`src/rtl/tumble_counter.sv`:
```
// tumble_counter
//   Clocked Turing Tumble engine. Blue and red marble reservoirs feed a chain
//   of NBITS flip-bits that behave as a ripple counter. Every marble is
//   recorded in an ordered tray. A start pulse runs the machine until the
//   next lever's reservoir is empty or the counter overflows.
//
//   state | meaning
//   IDLE  | after reset, waiting for start
//   DROP  | take one marble of the current colour from its reservoir
//   ROLL  | marble visits bits[idx]; one cycle per bit touched
//   LAND  | marble enters the tray; choose the next lever or stop
//   STOP  | run finished, outputs frozen until the next start
//
// Ports
//   clk, rst_n      clock (rising edge), asynchronous active-low reset
//   start           run request, honoured only in IDLE and STOP
//   mode            0 = COUNT (always blue lever), 1 = ALTERNATE colours
//   stopped, busy   registered status flags
//   tray, tray_size landed marble colours (bit i = i-th marble, 1 = red), count
//   bits            flip-bit states, bit 0 first in the chain
//   blue_left,
//   red_left        marbles remaining in each reservoir
module tumble_counter #(
  parameter int NBITS      = 4,
  parameter int NUM_BLUE   = 8,
  parameter int NUM_RED    = 8,
  parameter int TRAY_DEPTH = 20,
  parameter int TSW        = $clog2(TRAY_DEPTH + 1)
) (
  input  logic                  clk,
  input  logic                  rst_n,
  input  logic                  start,
  input  logic                  mode,
  output logic                  stopped,
  output logic                  busy,
  output logic [TRAY_DEPTH-1:0] tray,
  output logic [TSW-1:0]        tray_size,
  output logic [NBITS-1:0]      bits,
  output logic [TSW-1:0]        blue_left,
  output logic [TSW-1:0]        red_left
);

  localparam int              IW        = (NBITS > 1) ? $clog2(NBITS) : 1;
  localparam logic [IW-1:0]   LAST      = IW'(NBITS - 1);
  localparam logic [TSW-1:0]  BLUE_INIT = TSW'(NUM_BLUE);
  localparam logic [TSW-1:0]  RED_INIT  = TSW'(NUM_RED);

  if (TRAY_DEPTH < NUM_BLUE + NUM_RED) begin : g_bad_tray
    $error("tumble_counter: TRAY_DEPTH must be >= NUM_BLUE + NUM_RED");
  end
  if (NBITS < 1 || NBITS > 16) begin : g_bad_nbits
    $error("tumble_counter: NBITS must be in 1..16");
  end

  typedef enum logic [2:0] {
    S_IDLE = 3'd0,
    S_DROP = 3'd1,
    S_ROLL = 3'd2,
    S_LAND = 3'd3,
    S_STOP = 3'd4
  } state_t;

  state_t state, state_nx;

  logic          colour, colour_nx;     // colour of the marble in flight
  logic          mode_run, mode_run_nx; // mode latched on accepted start
  logic          overflow, overflow_nx;
  logic [IW-1:0] idx, idx_nx;

  logic                  stopped_nx, busy_nx;
  logic [TRAY_DEPTH-1:0] tray_nx;
  logic [TSW-1:0]        tray_size_nx, blue_left_nx, red_left_nx;
  logic [NBITS-1:0]      bits_nx;

  // A start from STOP reloads the reservoirs on the same edge, so the
  // blue-availability test must look at the reload value there.
  logic [TSW-1:0] blue_at_start;
  logic           start_ok;
  logic           next_colour;
  logic           next_avail;

  assign blue_at_start = (state == S_STOP) ? BLUE_INIT : blue_left;
  assign start_ok      = (blue_at_start != '0);
  assign next_colour   = mode_run ? ~colour : 1'b0;
  assign next_avail    = next_colour ? (red_left != '0) : (blue_left != '0);

  // state register
  always_ff @(posedge clk or negedge rst_n) begin
    if (!rst_n) state <= S_IDLE;
    else        state <= state_nx;
  end

  // next-state logic
  always_comb begin
    state_nx = state;
    case (state)
      S_IDLE, S_STOP: if (start) state_nx = start_ok ? S_DROP : S_STOP;
      S_DROP:         state_nx = S_ROLL;
      S_ROLL:         if (!bits[idx] || idx == LAST) state_nx = S_LAND;
      S_LAND: begin
        if (overflow)        state_nx = S_STOP;
        else if (next_avail) state_nx = S_DROP;
        else                 state_nx = S_STOP;
      end
      default:        state_nx = S_IDLE;
    endcase
  end

  // output / datapath next values
  always_comb begin
    colour_nx    = colour;
    mode_run_nx  = mode_run;
    overflow_nx  = overflow;
    idx_nx       = idx;
    tray_nx      = tray;
    tray_size_nx = tray_size;
    bits_nx      = bits;
    blue_left_nx = blue_left;
    red_left_nx  = red_left;
    // status flags trail the state by one edge
    stopped_nx   = (state == S_STOP);
    busy_nx      = (state == S_DROP) || (state == S_ROLL) || (state == S_LAND);

    case (state)
      S_IDLE, S_STOP: begin
        if (start) begin
          mode_run_nx = mode;
          colour_nx   = 1'b0;
          if (state == S_STOP) begin
            tray_nx      = '0;
            tray_size_nx = '0;
            bits_nx      = '0;
            blue_left_nx = BLUE_INIT;
            red_left_nx  = RED_INIT;
          end
        end
      end
      S_DROP: begin
        if (colour) red_left_nx  = red_left - TSW'(1);
        else        blue_left_nx = blue_left - TSW'(1);
        idx_nx      = '0;
        overflow_nx = 1'b0;
      end
      S_ROLL: begin
        bits_nx[idx] = ~bits[idx];
        if (bits[idx]) begin
          if (idx == LAST) overflow_nx = 1'b1;
          else             idx_nx      = idx + IW'(1);
        end
      end
      S_LAND: begin
        // tray_size never reaches TRAY_DEPTH here, so exactly one slot matches
        for (int k = 0; k < TRAY_DEPTH; k++) begin
          if (tray_size == TSW'(k)) tray_nx[k] = colour;
        end
        tray_size_nx = tray_size + TSW'(1);
        colour_nx    = next_colour;
      end
      default: ;
    endcase
  end

  always_ff @(posedge clk or negedge rst_n) begin
    if (!rst_n) begin
      colour    <= 1'b0;
      mode_run  <= 1'b0;
      overflow  <= 1'b0;
      idx       <= '0;
      stopped   <= 1'b0;
      busy      <= 1'b0;
      tray      <= '0;
      tray_size <= '0;
      bits      <= '0;
      blue_left <= BLUE_INIT;
      red_left  <= RED_INIT;
    end else begin
      colour    <= colour_nx;
      mode_run  <= mode_run_nx;
      overflow  <= overflow_nx;
      idx       <= idx_nx;
      stopped   <= stopped_nx;
      busy      <= busy_nx;
      tray      <= tray_nx;
      tray_size <= tray_size_nx;
      bits      <= bits_nx;
      blue_left <= blue_left_nx;
      red_left  <= red_left_nx;
    end
  end

endmodule

```
`config.mk`:
```
export PLATFORM = ihp-sg13g2
export DESIGN_NAME = tumble_counter
export DESIGN_NICKNAME = d
export VERILOG_FILES = /design/src/rtl/tumble_counter.sv
export SDC_FILE = /design/constraint.sdc
export NUM_CORES = 1
export LEC_CHECK = 0
export BUFFER_PORTS_ARGS = -buffer_cell sg13g2_buf_2
export CORE_ASPECT_RATIO = 0.8
export CORE_MARGIN = 24
export CORE_UTILIZATION = 35
export CTS_CLUSTER_DIAMETER = 150
export DETAILED_ROUTE_END_ITERATION = 10
export GPL_ROUTABILITY_DRIVEN = 0
export SETUP_SLACK_MARGIN = 0.05
export SYNTH_ARGS = -nofsm -noshare
export SYNTH_HDL_FRONTEND = slang
export SYNTH_SLANG_ARGS = --single-unit
export TNS_END_PERCENT = 50
```
`constraint.sdc`:
```
create_clock -name clk -period 2 [get_ports clk]
set_input_delay 0.2 -clock clk [delete_from_list [all_inputs] [get_ports clk]]
set_output_delay 0.2 -clock clk [all_outputs]
set_load 0.1 [all_outputs]
```
`ihp-sg13g2_excerpts/config.mk`:
```
# From ihp-sg13g2/config.mk (excerpt)
# A value set with ?= is a default, which the design's own settings replace.
export DONT_USE_CELLS += \
sg13g2_lgcp_1 \
sg13g2_sighold \
sg13g2_slgcp_1 \
sg13g2_dfrbp_2
export MIN_ROUTING_LAYER    ?= Metal2
export MAX_ROUTING_LAYER    ?= Metal5
```
`ihp-sg13g2_excerpts/tech.lef`:
```
# From ihp-sg13g2/lef/sg13g2_tech.lef (excerpt)
LAYER Metal2
  TYPE ROUTING ;
  DIRECTION VERTICAL ;
  PITCH 0.48 ;
  WIDTH 0.20 ;
END Metal2
LAYER Metal3
  TYPE ROUTING ;
  DIRECTION HORIZONTAL ;
  PITCH 0.42 ;
  WIDTH 0.20 ;
END Metal3
LAYER Metal4
  TYPE ROUTING ;
  DIRECTION VERTICAL ;
  PITCH 0.48 ;
  WIDTH 0.20 ;
END Metal4
LAYER Metal5
  TYPE ROUTING ;
  DIRECTION HORIZONTAL ;
  PITCH 0.42 ;
  WIDTH 0.20 ;
END Metal5
# From ihp-sg13g2/lef/sg13g2_stdcell.lef (excerpt)
SITE CoreSite
  CLASS CORE ;
  SIZE 0.48 BY 3.78 ;
END CoreSite
```
`ihp-sg13g2_excerpts/setRC.tcl`:
```
# From ihp-sg13g2/setRC.tcl (excerpt)
# kohm/um and pF/um, for estimates until the routed wires are extracted.
set_layer_rc -layer Metal2 -resistance 2.53519E-03 -capacitance 1.69121E-04
set_layer_rc -layer Metal3 -resistance 1.54329E-03 -capacitance 1.82832E-04
set_layer_rc -layer Metal4 -resistance 6.31424E-04 -capacitance 1.66454E-04
set_layer_rc -layer Metal5 -resistance 6.84051E-04 -capacitance 8.57431E-05
set_wire_rc -signal -resistance 2.07259E-03 -capacitance 1.73072E-04
set_wire_rc -clock -resistance 2.48603E-03 -capacitance 1.44812E-04
```
`ihp-sg13g2_excerpts/cells.lib`:
```
/* Excerpt of the cell library that the flow read, with its values unchanged. Cells: for some kinds
   of gate, the type with the most total area after synthesis of the first run. Some cells of the
   worst setup path after layout of the first run are included. Delay tables are given for some arcs
   of that path. Where several tables fit an arc's edges, the slowest sets its delay; tables that
   set no delay on this path are left out. Other cells, attributes and tables are omitted. */
/* ihp-sg13g2/lib/sg13g2_stdcell_typ_1p20V_25C.lib */
library (sg13g2_stdcell_typ_1p20V_25C) {
  delay_model : table_lookup;
  capacitive_load_unit (1,pf);
  leakage_power_unit : "1pW";
  time_unit : "1ns";
  voltage_unit : "1V";
  nom_temperature : 25;
  nom_voltage : 1.2;
  operating_conditions (sg13g2_stdcell_typ_1p20V_25C) {
    process : 1;
    temperature : 25;
    voltage : 1.2;
  }
  lu_table_template (TIMING_DELAY_7x7ds1) {
    variable_1 : input_net_transition;
    variable_2 : total_output_net_capacitance;
  }
  cell (sg13g2_and2_1) {
    area : 9.072;
    cell_leakage_power : 137.61;
    pin (X) {
      direction : "output";
      function : "(A*B)";
    }
    pin (A) {
      direction : "input";
      capacitance : 0.00254256;
    }
    pin (B) {
      direction : "input";
      capacitance : 0.00253612;
    }
  }
  cell (sg13g2_dfrbpq_1) {
    area : 48.9888;
    cell_leakage_power : 510.516;
    pin (Q) {
      direction : "output";
      function : "IQ";
    }
    pin (CLK) {
      direction : "input";
      capacitance : 0.00276968;
    }
    pin (D) {
      direction : "input";
      capacitance : 0.00141962;
    }
    pin (RESET_B) {
      direction : "input";
      capacitance : 0.00508666;
    }
    ff (IQ,IQN) {
      clear : "RESET_B'";
      clocked_on : "CLK";
      next_state : "D";
    }
  }
  cell (sg13g2_mux2_1) {
    area : 18.144;
    cell_leakage_power : 246.339;
    pin (X) {
      direction : "output";
      function : "(!S*A0)+(S*A1)";
      timing () {
        related_pin : "S";
        timing_sense : negative_unate;
        timing_type : combinational;
        when : "(A0 * !A1)";
        cell_rise (TIMING_DELAY_7x7ds1) {
          index_1 ("0.0186, 0.0966, 0.174, 0.3294, 0.6408, 1.263, 2.5074");
          index_2 ("0.001, 0.0234, 0.039, 0.0648, 0.108, 0.18, 0.3");
          values ( \
            "0.115562, 0.184804, 0.228487, 0.300162, 0.420002, 0.619189, 0.950864", \
            "0.148863, 0.218209, 0.261906, 0.333675, 0.453421, 0.652689, 0.984593", \
            "0.169573, 0.238893, 0.282511, 0.354227, 0.473924, 0.673092, 1.00505", \
            "0.198968, 0.268352, 0.312032, 0.383808, 0.503451, 0.702602, 1.03451", \
            "0.239616, 0.309238, 0.352924, 0.424786, 0.544443, 0.743686, 1.07545", \
            "0.291374, 0.361519, 0.405289, 0.477068, 0.596893, 0.796155, 1.12786", \
            "0.354329, 0.426147, 0.46997, 0.541779, 0.661602, 0.861093, 1.19323" \
          );
        }
      }
    }
    pin (A0) {
      direction : "input";
      capacitance : 0.00278055;
    }
    pin (A1) {
      direction : "input";
      capacitance : 0.00288461;
    }
    pin (S) {
      direction : "input";
      capacitance : 0.00505031;
    }
  }
  cell (sg13g2_nand3_1) {
    area : 9.072;
    pin (Y) {
      direction : "output";
      function : "!(A*B*C)";
      timing () {
        related_pin : "C";
        timing_sense : negative_unate;
        timing_type : combinational;
        cell_fall (TIMING_DELAY_7x7ds1) {
          index_1 ("0.0186, 0.0966, 0.174, 0.3294, 0.6408, 1.263, 2.5074");
          index_2 ("0.001, 0.0234, 0.039, 0.0648, 0.108, 0.18, 0.3");
          values ( \
            "0.0571511, 0.192513, 0.285443, 0.439264, 0.696317, 1.12471, 1.839", \
            "0.0828929, 0.223763, 0.317191, 0.471129, 0.728545, 1.15743, 1.87152", \
            "0.099889, 0.250183, 0.344842, 0.499122, 0.756678, 1.18554, 1.8998", \
            "0.123249, 0.295429, 0.395541, 0.55316, 0.811579, 1.24064, 1.95658", \
            "0.153729, 0.37037, 0.482429, 0.65214, 0.919915, 1.35218, 2.06685", \
            "0.191117, 0.4857, 0.621321, 0.817591, 1.11162, 1.56554, 2.29138", \
            "0.248953, 0.650458, 0.832689, 1.07665, 1.42319, 1.93123, 2.70611" \
          );
        }
      }
    }
    pin (A) {
      direction : "input";
      capacitance : 0.00287977;
    }
    pin (B) {
      direction : "input";
      capacitance : 0.00300949;
    }
    pin (C) {
      direction : "input";
      capacitance : 0.00297917;
    }
  }
  cell (sg13g2_o21ai_1) {
    area : 9.072;
    cell_leakage_power : 126.64;
    pin (Y) {
      direction : "output";
      function : "!((A1+A2)*B1)";
    }
    pin (A1) {
      direction : "input";
      capacitance : 0.00337155;
    }
    pin (A2) {
      direction : "input";
      capacitance : 0.0033406;
    }
    pin (B1) {
      direction : "input";
      capacitance : 0.00320963;
    }
  }
}
```
After elaboration in Yosys (flattened, before gate mapping)
Cells that the tools add are included.
{"block": "classes", "addsub": 4, "magnitude_cmp": 2, "n_eq_ne": 52, "muxes": 58, "n_bitwise": 2, "n_reduce_logical": 44}
{"cell": "$reduce_and 4->1", "n": 21}
{"cell": "$eq 5x4->1 const B", "n": 8}
{"cell": "$mux 20", "n": 2}
{"cell": "$mux 5", "n": 8}
{"cell": "$ne 2x1->1 const B", "n": 20}
{"cell": "$pmux 20 s2", "n": 1}
{"cell": "$pmux 5 s2", "n": 3}
{"cell": "$mux 1", "n": 27}
{"cell": "$eq 5x3->1 const B", "n": 4}
{"cell": "$eq 5x5->1 const B", "n": 4}
{"cell": "$ne 2x2->1 const B", "n": 8}
{"cell": "$mux 3", "n": 5}
{"cell": "$reduce_and 3->1", "n": 5}
{"cell": "$reduce_bool 5->1", "n": 3}
{"cell": "$pmux 3 s4", "n": 1}
{"cell": "$eq 5x2->1 const B", "n": 2}
{"cell": "$sub 5x1->5 const B", "n": 2}
{"cell": "$mux 4", "n": 2}
{"cell": "$pmux 4 s2", "n": 1}
{"cell": "$reduce_bool 2->1", "n": 4}
{"cell": "$eq 3x2->1 const B", "n": 2}
{"cell": "$reduce_and 2->1", "n": 3}
{"cell": "$add 5x1->5 const B", "n": 1}
{"cell": "$eq 5x1->1 const B", "n": 1}
{"cell": "19 further kinds", "n": 24}
{"block": "word_totals", "reg_bits": 49, "input_bits": 4, "out_inout_bits": 41}

Depth between registers and ports, before layout
Gate-level depths: netlist of the first run.
{"block": "depth", "word_depth": 6, "depth_mapped": 6}

Worst setup path after synthesis of the first run
No wires, ideal clock.
{"block": "synth_path", "path_type": "reg-to-reg", "from": "register tray_size[0]", "to": "register tray_size[4]", "setup_ns": 0.128, "arrival_ns": 1.185, "t_required_ns": 1.872, "slack_ns": 0.687, "stages_incl_launch_ff": 6, "path_buffers": 0, "cell_sequence": "dfrbpq_1 -> inv_1 -> nor2_1 -> nand3_1 -> or3_1 -> a22oi_1"}
{"block": "synth_between", "elab_chain_len": 2}
{"element": "start, declared", "line": "37", "source": "output logic [TSW-1:0] tray_size,"}
{"element": "start signal, assigned", "line": "184", "source": "tray_size <= tray_size_nx;"}
{"element": "$add 5x1->5", "line": "156", "source": "tray_size_nx = tray_size + TSW'(1);"}
{"element": "$pmux 5 s2", "line": "124", "source": "case (state)"}
No other way between the ends.
A chain may end at the register's enable or synchronous reset.

Worst setup path in the final report of the first run
{"block": "layout_path", "from": "register state[1]", "to": "register tray[13]"}
{"block": "layout_between", "elab_chain_len": 4, "word_cells_on_any_way": 10, "classes_between": "5 x eq/ne; 1 x mux; 4 x reduce/logical"}
{"element": "start, declared", "line": "63", "source": "state_t state, state_nx;"}
{"element": "start signal, assigned", "line": "90", "source": "else state <= state_nx;"}
{"element": "$eq 3x3->1 or $logic_not 3->1 (tied branches)", "line": "124, 129"}
{"element": "$reduce_or 2->1", "line": "124"}
{"element": "$ne 2x2->1 (no source line) or $reduce_bool 2->1 (tied branches)"}
{"element": "$reduce_and 4->1 (no source line)"}
{"element": "end signal, assigned", "line": "183", "source": "tray <= tray_nx;"}
{"element": "end, declared", "line": "36", "source": "output logic [TRAY_DEPTH-1:0] tray,"}
Parallel ways exist; a longest one is shown, timed or not.

Use of the excerpt's cells after synthesis of the first run
{"lib_cell": "dfrbpq_1", "n": 49, "area_um2": 2400.5}
{"lib_cell": "mux2_1", "n": 22, "area_um2": 399.2}
{"lib_cell": "o21ai_1", "n": 27, "area_um2": 244.9}
{"lib_cell": "and2_1", "n": 22, "area_um2": 199.6}
{"lib_cell": "nand3_1", "n": 16, "area_um2": 145.2}
{"lib_cell": "types not in the excerpt (23)", "n": 133, "area_um2": 1208.3}
{"lib_cell": "all cells", "n": 269, "area_um2": 4597.6}

Slew, load and delay along the final worst setup path of the first run
Extracted parasitics: loads include the wires, and delays are computed at the effective capacitance, not at the whole load.
{"block": "layout_launch", "path_type": "reg-to-reg", "launch_clock_arrival_ns": 0.2358}
{"lib_cell": "dfrbpq_1", "arc": "CLK -> Q", "edges": "rise -> rise", "wire_delay_in_ns": 0.0000, "in_slew_ns": 0.0519, "fanout": 4, "load_pF": 0.0149, "cell_delay_ns": 0.2129}
{"lib_cell": "buf_1", "arc": "A -> X", "edges": "rise -> rise", "wire_delay_in_ns": 0.0001, "in_slew_ns": 0.0688, "fanout": 7, "load_pF": 0.0298, "cell_delay_ns": 0.1547}
{"lib_cell": "nand3b_1", "arc": "B -> Y", "edges": "rise -> fall", "wire_delay_in_ns": 0.0002, "in_slew_ns": 0.1271, "fanout": 6, "load_pF": 0.0253, "cell_delay_ns": 0.2496}
{"lib_cell": "o21ai_1", "arc": "B1 -> Y", "edges": "fall -> rise", "wire_delay_in_ns": 0.0001, "in_slew_ns": 0.2302, "fanout": 5, "load_pF": 0.0217, "cell_delay_ns": 0.1941}
{"lib_cell": "nand3_1", "arc": "C -> Y", "edges": "rise -> fall", "wire_delay_in_ns": 0.0003, "in_slew_ns": 0.2622, "fanout": 4, "load_pF": 0.0130, "cell_delay_ns": 0.2000}
{"lib_cell": "nand2b_1", "arc": "A_N -> Y", "edges": "fall -> fall", "wire_delay_in_ns": 0.0001, "in_slew_ns": 0.1448, "fanout": 1, "load_pF": 0.0104, "cell_delay_ns": 0.1478}
{"lib_cell": "mux2_1", "arc": "S -> X", "edges": "fall -> rise", "wire_delay_in_ns": 0.0002, "in_slew_ns": 0.1104, "fanout": 1, "load_pF": 0.0027, "cell_delay_ns": 0.1579}
{"block": "layout_capture", "arrival_ns": 1.5538, "t_required_ns": 2.1168, "slack_ns": 0.5630}

==> results of run 1 <==
==> metal layers <==
metal	wire, µm	track usage [%]
Metal3	4090	7.85
Metal5	0	0
Metal2	4680	11.5
Metal4	110	0
==> critical path, cell delays in order, from the launching register on <==
cell and delay (ns):
dfrbpq_1 0.21, buf_1 0.15, nand3b_1 0.25, o21ai_1 0.19, nand3_1 0.20, nand2b_1 0.15
mux2_1 0.16
==> power by group through the flow <==
stage | Combinational, mW | Clock, mW | Sequential, mW
after floorplan | 0.705 | 0 | 2.51
final | 1.67 | 0.396 | 1.86
after CTS | 1.68 | 0.411 | 1.87
after detailed placement | 1.68 | 0 | 1.89
after global routing | 1.80 | 0.447 | 1.90
after global placement | 1.67 | 0 | 1.88
==> worst paths after layout <==
kind / end / start / slack, ns
setup / recovery: tray[13]$_DFFE_PN0P_ / state[1]$_DFFE_PN0P_ / 0.56
hold / removal: red_left[2]$_DFFE_PN0P_ / rst_n / 0.15
setup reg to reg: tray[13]$_DFFE_PN0P_ / state[1]$_DFFE_PN0P_ / 0.56
hold reg to reg: red_left[4]$_DFFE_PN0P_ / red_left[4]$_DFFE_PN0P_ / 0.31
max in group asynchronous: tray[14]$_DFFE_PN0P_ / rst_n / 1.30
min in group clk: mode_run$_DFFE_PN0P_ / mode / 0.16
==> synth_stat cells, drive strengths merged <==
library cell  number  share of area (%)
xnor2              4                1.3
nand4              7                1.7
nor2b              3               0.59
dfrbpq            49                 52
nand2             25                3.9
or3                2               0.55
and3               2               0.55
nor2              21                3.3
mux2              23                9.1
nand3b             2               0.55
inv               13                1.5
and2              22                4.3
a221oi             1               0.32
o21ai             27                5.3
xor2               2               0.63
nor3              11                2.3
a21o               2               0.55
a22oi              3               0.71
buf                9                2.2
a21oi              9                1.8
nand2b            12                2.5
nor4               1               0.24
nand3             16                3.2
or2                3               0.59
==> sequential cells by signal, summed over array words and instances (netlist names) <==
name	count
tray	20
colour	1
tray_size	5
state	3
mode_run	1
blue_left	5
busy	1
stopped	1
red_left	5
bits	4
idx	2
overflow	1
==> cell type report <==
class                      count  area, µm²
clock buffer                   9        131
clock inverter                 7       38.1
fill                         795       7340
inverter                      13       70.8
multi-input combinational    198       2020
sequential                    49       2400
timing repair buffer          64        544
==> cell families after synthesis <==
family,count (synthesis),share of synthesized area [%]
DFF,49,52.2
AOI/OAI and AO/OA,42,8.68
xor gates and xnor gates,6,1.89
muxes,23,9.12
and+or+nand+nor,127,24.3
buffers and inverters,22,3.79
==> results.toml, run 1 <==
[clock_network]
cts_tree = "built"
cts_resized = 0
cts-root-buf = "buf_4"
htree_levels = 3
post-cts-setup-buffers = 0
clkTransAtPathRegs_ns = 0.05
cts_hold_buf = 0
insertion_delay_ns = 0.24
cts_sinks = 49
cts_buffer_depth = 2
numCtsBuffers = 9

[pwr]
p_comb_share_pct = 42.5
power_density_nw_per_um2 = 755
pwr-share-clk_pct = 10.1
finalPower_mw = 3.93
p_int_mw = 2.29
ir_worst_vdd_mv = 4.32
cellLeakagePower_nw = 479
switching_share_pct = 41.6
p_seq_share_pct = 47.4
power_switching_mw = 1.64

[floorplanning]
initial_core_util_pct = 36.6
tapCellCount = 0
die_h_um = 151
design.core.area_um2 = 12500
dieArea_um2 = 26500
fp.dieW_um = 176
core.rowCount = 26
ioPinCount = 45

[timing]
slew_violations = 0
fin_crit_sh_pct = 71.9
setup-violations-final = 0
fmax_ghz = 0.696
hold_ws_ns = 0.150
tightest_slew_ns = 0.346
skew_ns = 0.00651
hold_viol_final = 0
layout_min_cycle_time_ns = 1.44
setup_ws_ns = 0.563
slew_headroom_pct = 86.2
fanout_violations = 0
rsz0062_at_grt = "false"
setup_tns_ns = 0

[run_status]
status = "finished, final reports clean"

[layout]
stdcell_area_um2 = 5210
final_common_cell = "dfrbpq_1"
final_cell_mix = "49 x dfrbpq_1, 44 x buf_2, 27 x o21ai_1"
syn_to_final_growth_pct = 13.3
nets = 339
final_core_util_pct = 41.5
finalNonFillerCells = 340
drive_gt1_share_pct = 16.5
diodes = 0

[grt]
antenna_found_initial = 0
grt_max_degree = 9
grt_util_all_layers_pct = 4.73
grt_overflow_total = 0
grt_pass1_wl_um = 14100
grt_pass1_vias = 2182

[min_path]
min_path_type = "input port to async pin"

[setup_path]
cp_max_fo = 7
crit_required_ns = 2.12
arrival_ns = 1.55
r2r_cells = 6
setup.worst_path.class = "flop to flop"
startpoint_type = "flop"
end_kind = "flop"

[synth]
synthCells = 269
ys_ff_latch = 49
ys_types = 28
syn_area_um2 = 4600
synth.avg_cell_area_um2 = 17.1
ys_warn_count = 1
synth_nets = 273
ys_seq_area_share_pct = 52.2

[route]
first_pass_iters = 4
viasPerCell = 6.11
vias = 2078
wire_per_inst_um = 26.1
drt_wl_total_um = 8880
drtIter0Drc = 140
drc_errors = 0
antenna_left = 0

[placed_design]
place_area_um2 = 5040
dp_slack_ns = 0.608
io_buffers = 44
dp_hpwl_um = 7040
place_inst = 324

[flow_run]
cap_violations = 0
(Power assumes the default switching activity.)
==> run 2, diff against run 1 <==
==> constraint.sdc (replaced) <==
create_clock -name clk -period 1.34 [get_ports clk]
set_input_delay 0.134 -clock clk [delete_from_list [all_inputs] [get_ports clk]]
set_output_delay 0.134 -clock clk [all_outputs]
set_load 0.1 [all_outputs]
==> results.toml, run 2 (synthesis gave the netlist of run 1 again) <==
[layout]
diodes = 0
nets = 356
finalNonFillerCells = 357
final_core_util_pct = 42.9
regMostFlops = "tray"
final_cell_mix = "50 x buf_2, 47 x dfrbpq_1, 28 x buf_1"
final_common_cell = "buf_2"
syn_to_final_growth_pct = 17.0
largest_reg_flops = 20
nFillCells = 786
drive_gt1_share_pct = 19.0
stdcell_area_um2 = 5380

[timing]
tightest_slew_ns = 0.373
fin_crit_sh_pct = 90.0
skew_ns = 0.00527
hold_viol_final = 0
slew_headroom_pct = 85.1
rsz0062_at_grt = "false"
setup_ws_ns = 0.134
setup_tns_ns = 0
layout_min_cycle_time_ns = 1.21
fanout_violations = 0
hold_ws_ns = 0.110
fmax_ghz = 0.829
setup-violations-final = 0
slew_violations = 0

[floorplanning]
initial_core_util_pct = 36.6
design.core.area_um2 = 12500
ioPinCount = 45
core.rowCount = 26
fp.dieW_um = 176
tapCellCount = 0
dieArea_um2 = 26500
die_h_um = 151

[clock_network]
cts_tree = "built"
insertion_delay_ns = 0.22
clkTransAtPathRegs_ns = 0.05
cts_sinks = 49
cts-root-buf = "buf_4"
numCtsBuffers = 9
htree_levels = 3
cts_buffer_depth = 2

[route]
drtIter0Drc = 110
wire_per_inst_um = 24.9
metal4_length_um = 219
wl_metal2_um = 4430
drc_errors = 0
antenna_left = 0
first_pass_iters = 4
metal3_wirelength_um = 4240
viasPerCell = 5.86
drt_wl_total_um = 8890
vias = 2091

[grt]
grt_max_degree = 9
grt_overflow_total = 0
antenna_found_initial = 0
grt_pass1_wl_um = 14200
grt_pass1_vias = 2251
grt_util_all_layers_pct = 4.70

[min_path]
min-delay-start = "mode"
min_path_type = "input port to flop"

[pwr]
power_density_nw_per_um2 = 1120
cellLeakagePower_nw = 470
finalPower_mw = 6.02
ir_worst_vdd_mv = 8.59

[setup_path]
cp_max_fo = 8
critical_path.cell_chain = "nand3b_1 > buf_1 > o21ai_1 > nand3_1 > nand2b_1 > mux2_1"
startpoint_type = "flop"
max_stage_delay_ns = 0.23
r2r-start = "state[2]$_DFFE_PN0P_"
critPathLaunch = "state[2]$_DFFE_PN0P_"
critPathSlowestCell = "dfrbpq_2"
crit_required_ns = 1.45
cp_top_family = "simple AND/OR/NAND/NOR gates"
end_kind = "flop"
arrival_ns = 1.31
crit_buf_inv = 1
setup.worst_path.class = "flop to flop"

[placed_design]
dp_hpwl_um = 7050
io_buffers = 44
dp_slack_ns = 0.101
place_inst = 338
place_area_um2 = 5180

[flow_run]
cap_violations = 0

[run_status]
status = "finished, final reports clean"
run 2: path summary, 6_finish.rpt:
kind	endpoint	slack [ns]	cells after the start
max	tray[14]$_DFFE_PN0P_	0.13	6
min	mode_run$_DFFE_PN0P_	0.11	2
max reg2reg	tray[14]$_DFFE_PN0P_	0.13	6
min reg2reg	busy$_DFF_PN0_	0.31	1
max in group asynchronous	state[0]$_DFFE_PN0P_	0.79	3
min in group asynchronous	red_left[1]$_DFFE_PN0P_	0.16	1
run 2: repair_timing:
item	in CTS	in global routing
setup buffers	0	3
hold buffers	0	0
endpoints found under the setup margin	0	13
hold endpoints to repair	0	0
resized for setup	0	2
run 2: report_power, final:
| part | switching, mW | internal, mW |
|---|---|---|
| clock | 0.321 | 0.263 |
| sequential | 0.251 | 2.55 |
| combinational | 1.91 | 0.716 |
run 2: area by class of cell:
class,count,area [µm²],area share [%]
clock buffers,9,131,2.43
repair buffers,81,709,13.2
multi-input cells,198,2030,37.7
clock inverters,7,38.1,0.708
inverters,13,70.8,1.32
flip-flops and latches,49,2400,44.7
run 2: layer usage:
layer,track usage [%],vias to the layer above,share of wire (%)
Metal1,-,1135,-
Metal5,0,-,0
Metal3,7.99,31,48
Metal4,0,0,2.5
Metal2,11.2,925,50
run 2: worst register-to-register path: stages (launching register included):
cell	delay (ns)
dfrbpq_2	0.23
nand3b_1	0.12
buf_1	0.13
o21ai_1	0.15
nand3_1	0.18
nand2b_1	0.14
mux2_1	0.15
==> run 3, diff against run 2 <==
--- a/config.mk
+++ b/config.mk
@@ -9,6 +9,7 @@
 export CORE_ASPECT_RATIO = 0.8
 export CORE_MARGIN = 24
 export CORE_UTILIZATION = 35
+export CTS_BUF_LIST = sg13g2_buf_8
 export CTS_CLUSTER_DIAMETER = 150
 export DETAILED_ROUTE_END_ITERATION = 10
 export GPL_ROUTABILITY_DRIVEN = 0
==> results.toml, run 3 (synthesis gave the netlist of run 1 again) <==
[run_status]
status = "finished, final reports clean"

[placed_design]
dp_hpwl_um = 7050
dp_slack_ns = 0.101
place_inst = 338
place_area_um2 = 5180
io_buffers = 44

[min_path]
whs_path_depth = 2
min_path_type = "input port to flop"
min-delay-start = "mode"
whs_endpoint = "mode_run$_DFFE_PN0P_"

[clock_network]
cts_hold_buf = 0
numCtsBuffers = 9
insertion_delay_ns = 0.17
cts_buffer_depth = 2
htree_levels = 3
clkTransAtPathRegs_ns = 0.03
cts_tree = "built"
cts-root-buf = "buf_8"
cts_sinks = 49

[route]
antenna_left = 0
wire_per_inst_um = 24.9
drt_wl_total_um = 8880
drc_errors = 0
metal4_length_um = 172
first_pass_iters = 4
metal3_wirelength_um = 4320
drtIter0Drc = 107
wl_metal2_um = 4390
viasPerCell = 5.89
vias = 2101
highest_layer = "Metal4"

[pwr]
ir_worst_vdd_mv = 9.50
power_density_nw_per_um2 = 1160
finalPower_mw = 6.31
cellLeakagePower_nw = 470

[layout]
finalNonFillerCells = 357
final_cell_mix = "50 x buf_2, 47 x dfrbpq_1, 28 x buf_1"
syn_to_final_growth_pct = 18.8
largest_reg_flops = 20
drive_gt1_share_pct = 19.0
regMostFlops = "tray"
diodes = 0
stdcell_area_um2 = 5460
nets = 356
final_common_cell = "buf_2"
final_core_util_pct = 43.5

[timing]
hold_ws_ns = 0.164
tightest_slew_ns = 0.374
fmax_ghz = 0.831
skew_ns = 0.00393
setup-violations-final = 0
hold_viol_final = 0
fin_crit_sh_pct = 89.8
setup_ws_ns = 0.136
rsz0062_at_grt = "false"
fanout_violations = 0
slew_headroom_pct = 85.1
slew_violations = 0
layout_min_cycle_time_ns = 1.20
setup_tns_ns = 0

[grt]
grt_overflow_total = 0
antenna_found_initial = 0
grt_pass1_wl_um = 14200
grt_pass1_vias = 2253
grt_util_all_layers_pct = 4.73
grt_max_degree = 9

[setup_path]
r2r-start = "state[2]$_DFFE_PN0P_"
max_stage_delay_ns = 0.22
timing.reg2reg.setup_slack_ns = 0.14
crit_required_ns = 1.39
cp_max_fo = 8
crit_buf_inv = 1
critPathSlowestCell = "dfrbpq_2"
cp_num_cells = 6
end_kind = "flop"
setup.worst_path.class = "flop to flop"
cp_top_family = "simple AND/OR/NAND/NOR gates"
critical_path.cell_chain = "nand3b_1 > buf_1 > o21ai_1 > nand3_1 > nand2b_1 > mux2_1"
startpoint_type = "flop"
r2r_cells = 6
r2r_end = "tray[14]$_DFFE_PN0P_"
arrival_ns = 1.26

[floorplanning]
design.core.area_um2 = 12500
ioPinCount = 45
fp.dieW_um = 176
initial_core_util_pct = 36.6
core.rowCount = 26
tapCellCount = 0
die_h_um = 151
dieArea_um2 = 26500

[flow_run]
cap_violations = 0
[run 3: cell count changes in the layout (fill, tap and decap cells not counted)]
cell,delta
buf_4,-9
buf_8,+9
[run 3: per-layer routing]
layer   global-route usage, %  up-vias
Metal1                      -     1134
Metal2                   10.9      940
Metal3                   8.30       27
Metal4                      0        0
Metal5                      0        -
[run 3: power breakdown]
part	switching [mW]	total, mW	internal [mW]
Combinational	1.91	2.63	0.716
Sequential	0.252	2.81	2.56
Clock	0.366	0.876	0.510
[run 3: worst max path at each step]
stage                                to                startpoint
3_3_place_gp       tray[14]$_DFFE_PN0P_      state[2]$_DFFE_PN0P_
4_1_cts            tray[17]$_DFFE_PN0P_      state[2]$_DFFE_PN0P_
3_5_place_dp       tray[12]$_DFFE_PN0P_      state[2]$_DFFE_PN0P_
2_1_floorplan  tray_size[4]$_DFFE_PN0P_  tray_size[1]$_DFFE_PN0P_
5_1_grt         red_left[3]$_DFFE_PN1P_      state[0]$_DFFE_PN0P_
6_report           tray[14]$_DFFE_PN0P_      state[2]$_DFFE_PN0P_
[run 3: cell type report]
| type | count | area, µm² |
|---|---|---|
| Timing Repair Buffer | 81 | 709 |
| Sequential cell | 49 | 2400 |
| Multi-Input combinational cell | 198 | 2030 |
| Clock inverter | 7 | 38.1 |
| Fill cell | 775 | 7090 |
| Clock buffer | 9 | 212 |
| Inverter | 13 | 70.8 |
[run 3: what timing repair did]
item / CTS / global route
resized for setup: 0 / 2
setup buffers: 0 / 3
setup endpoints to repair: 0 / 11
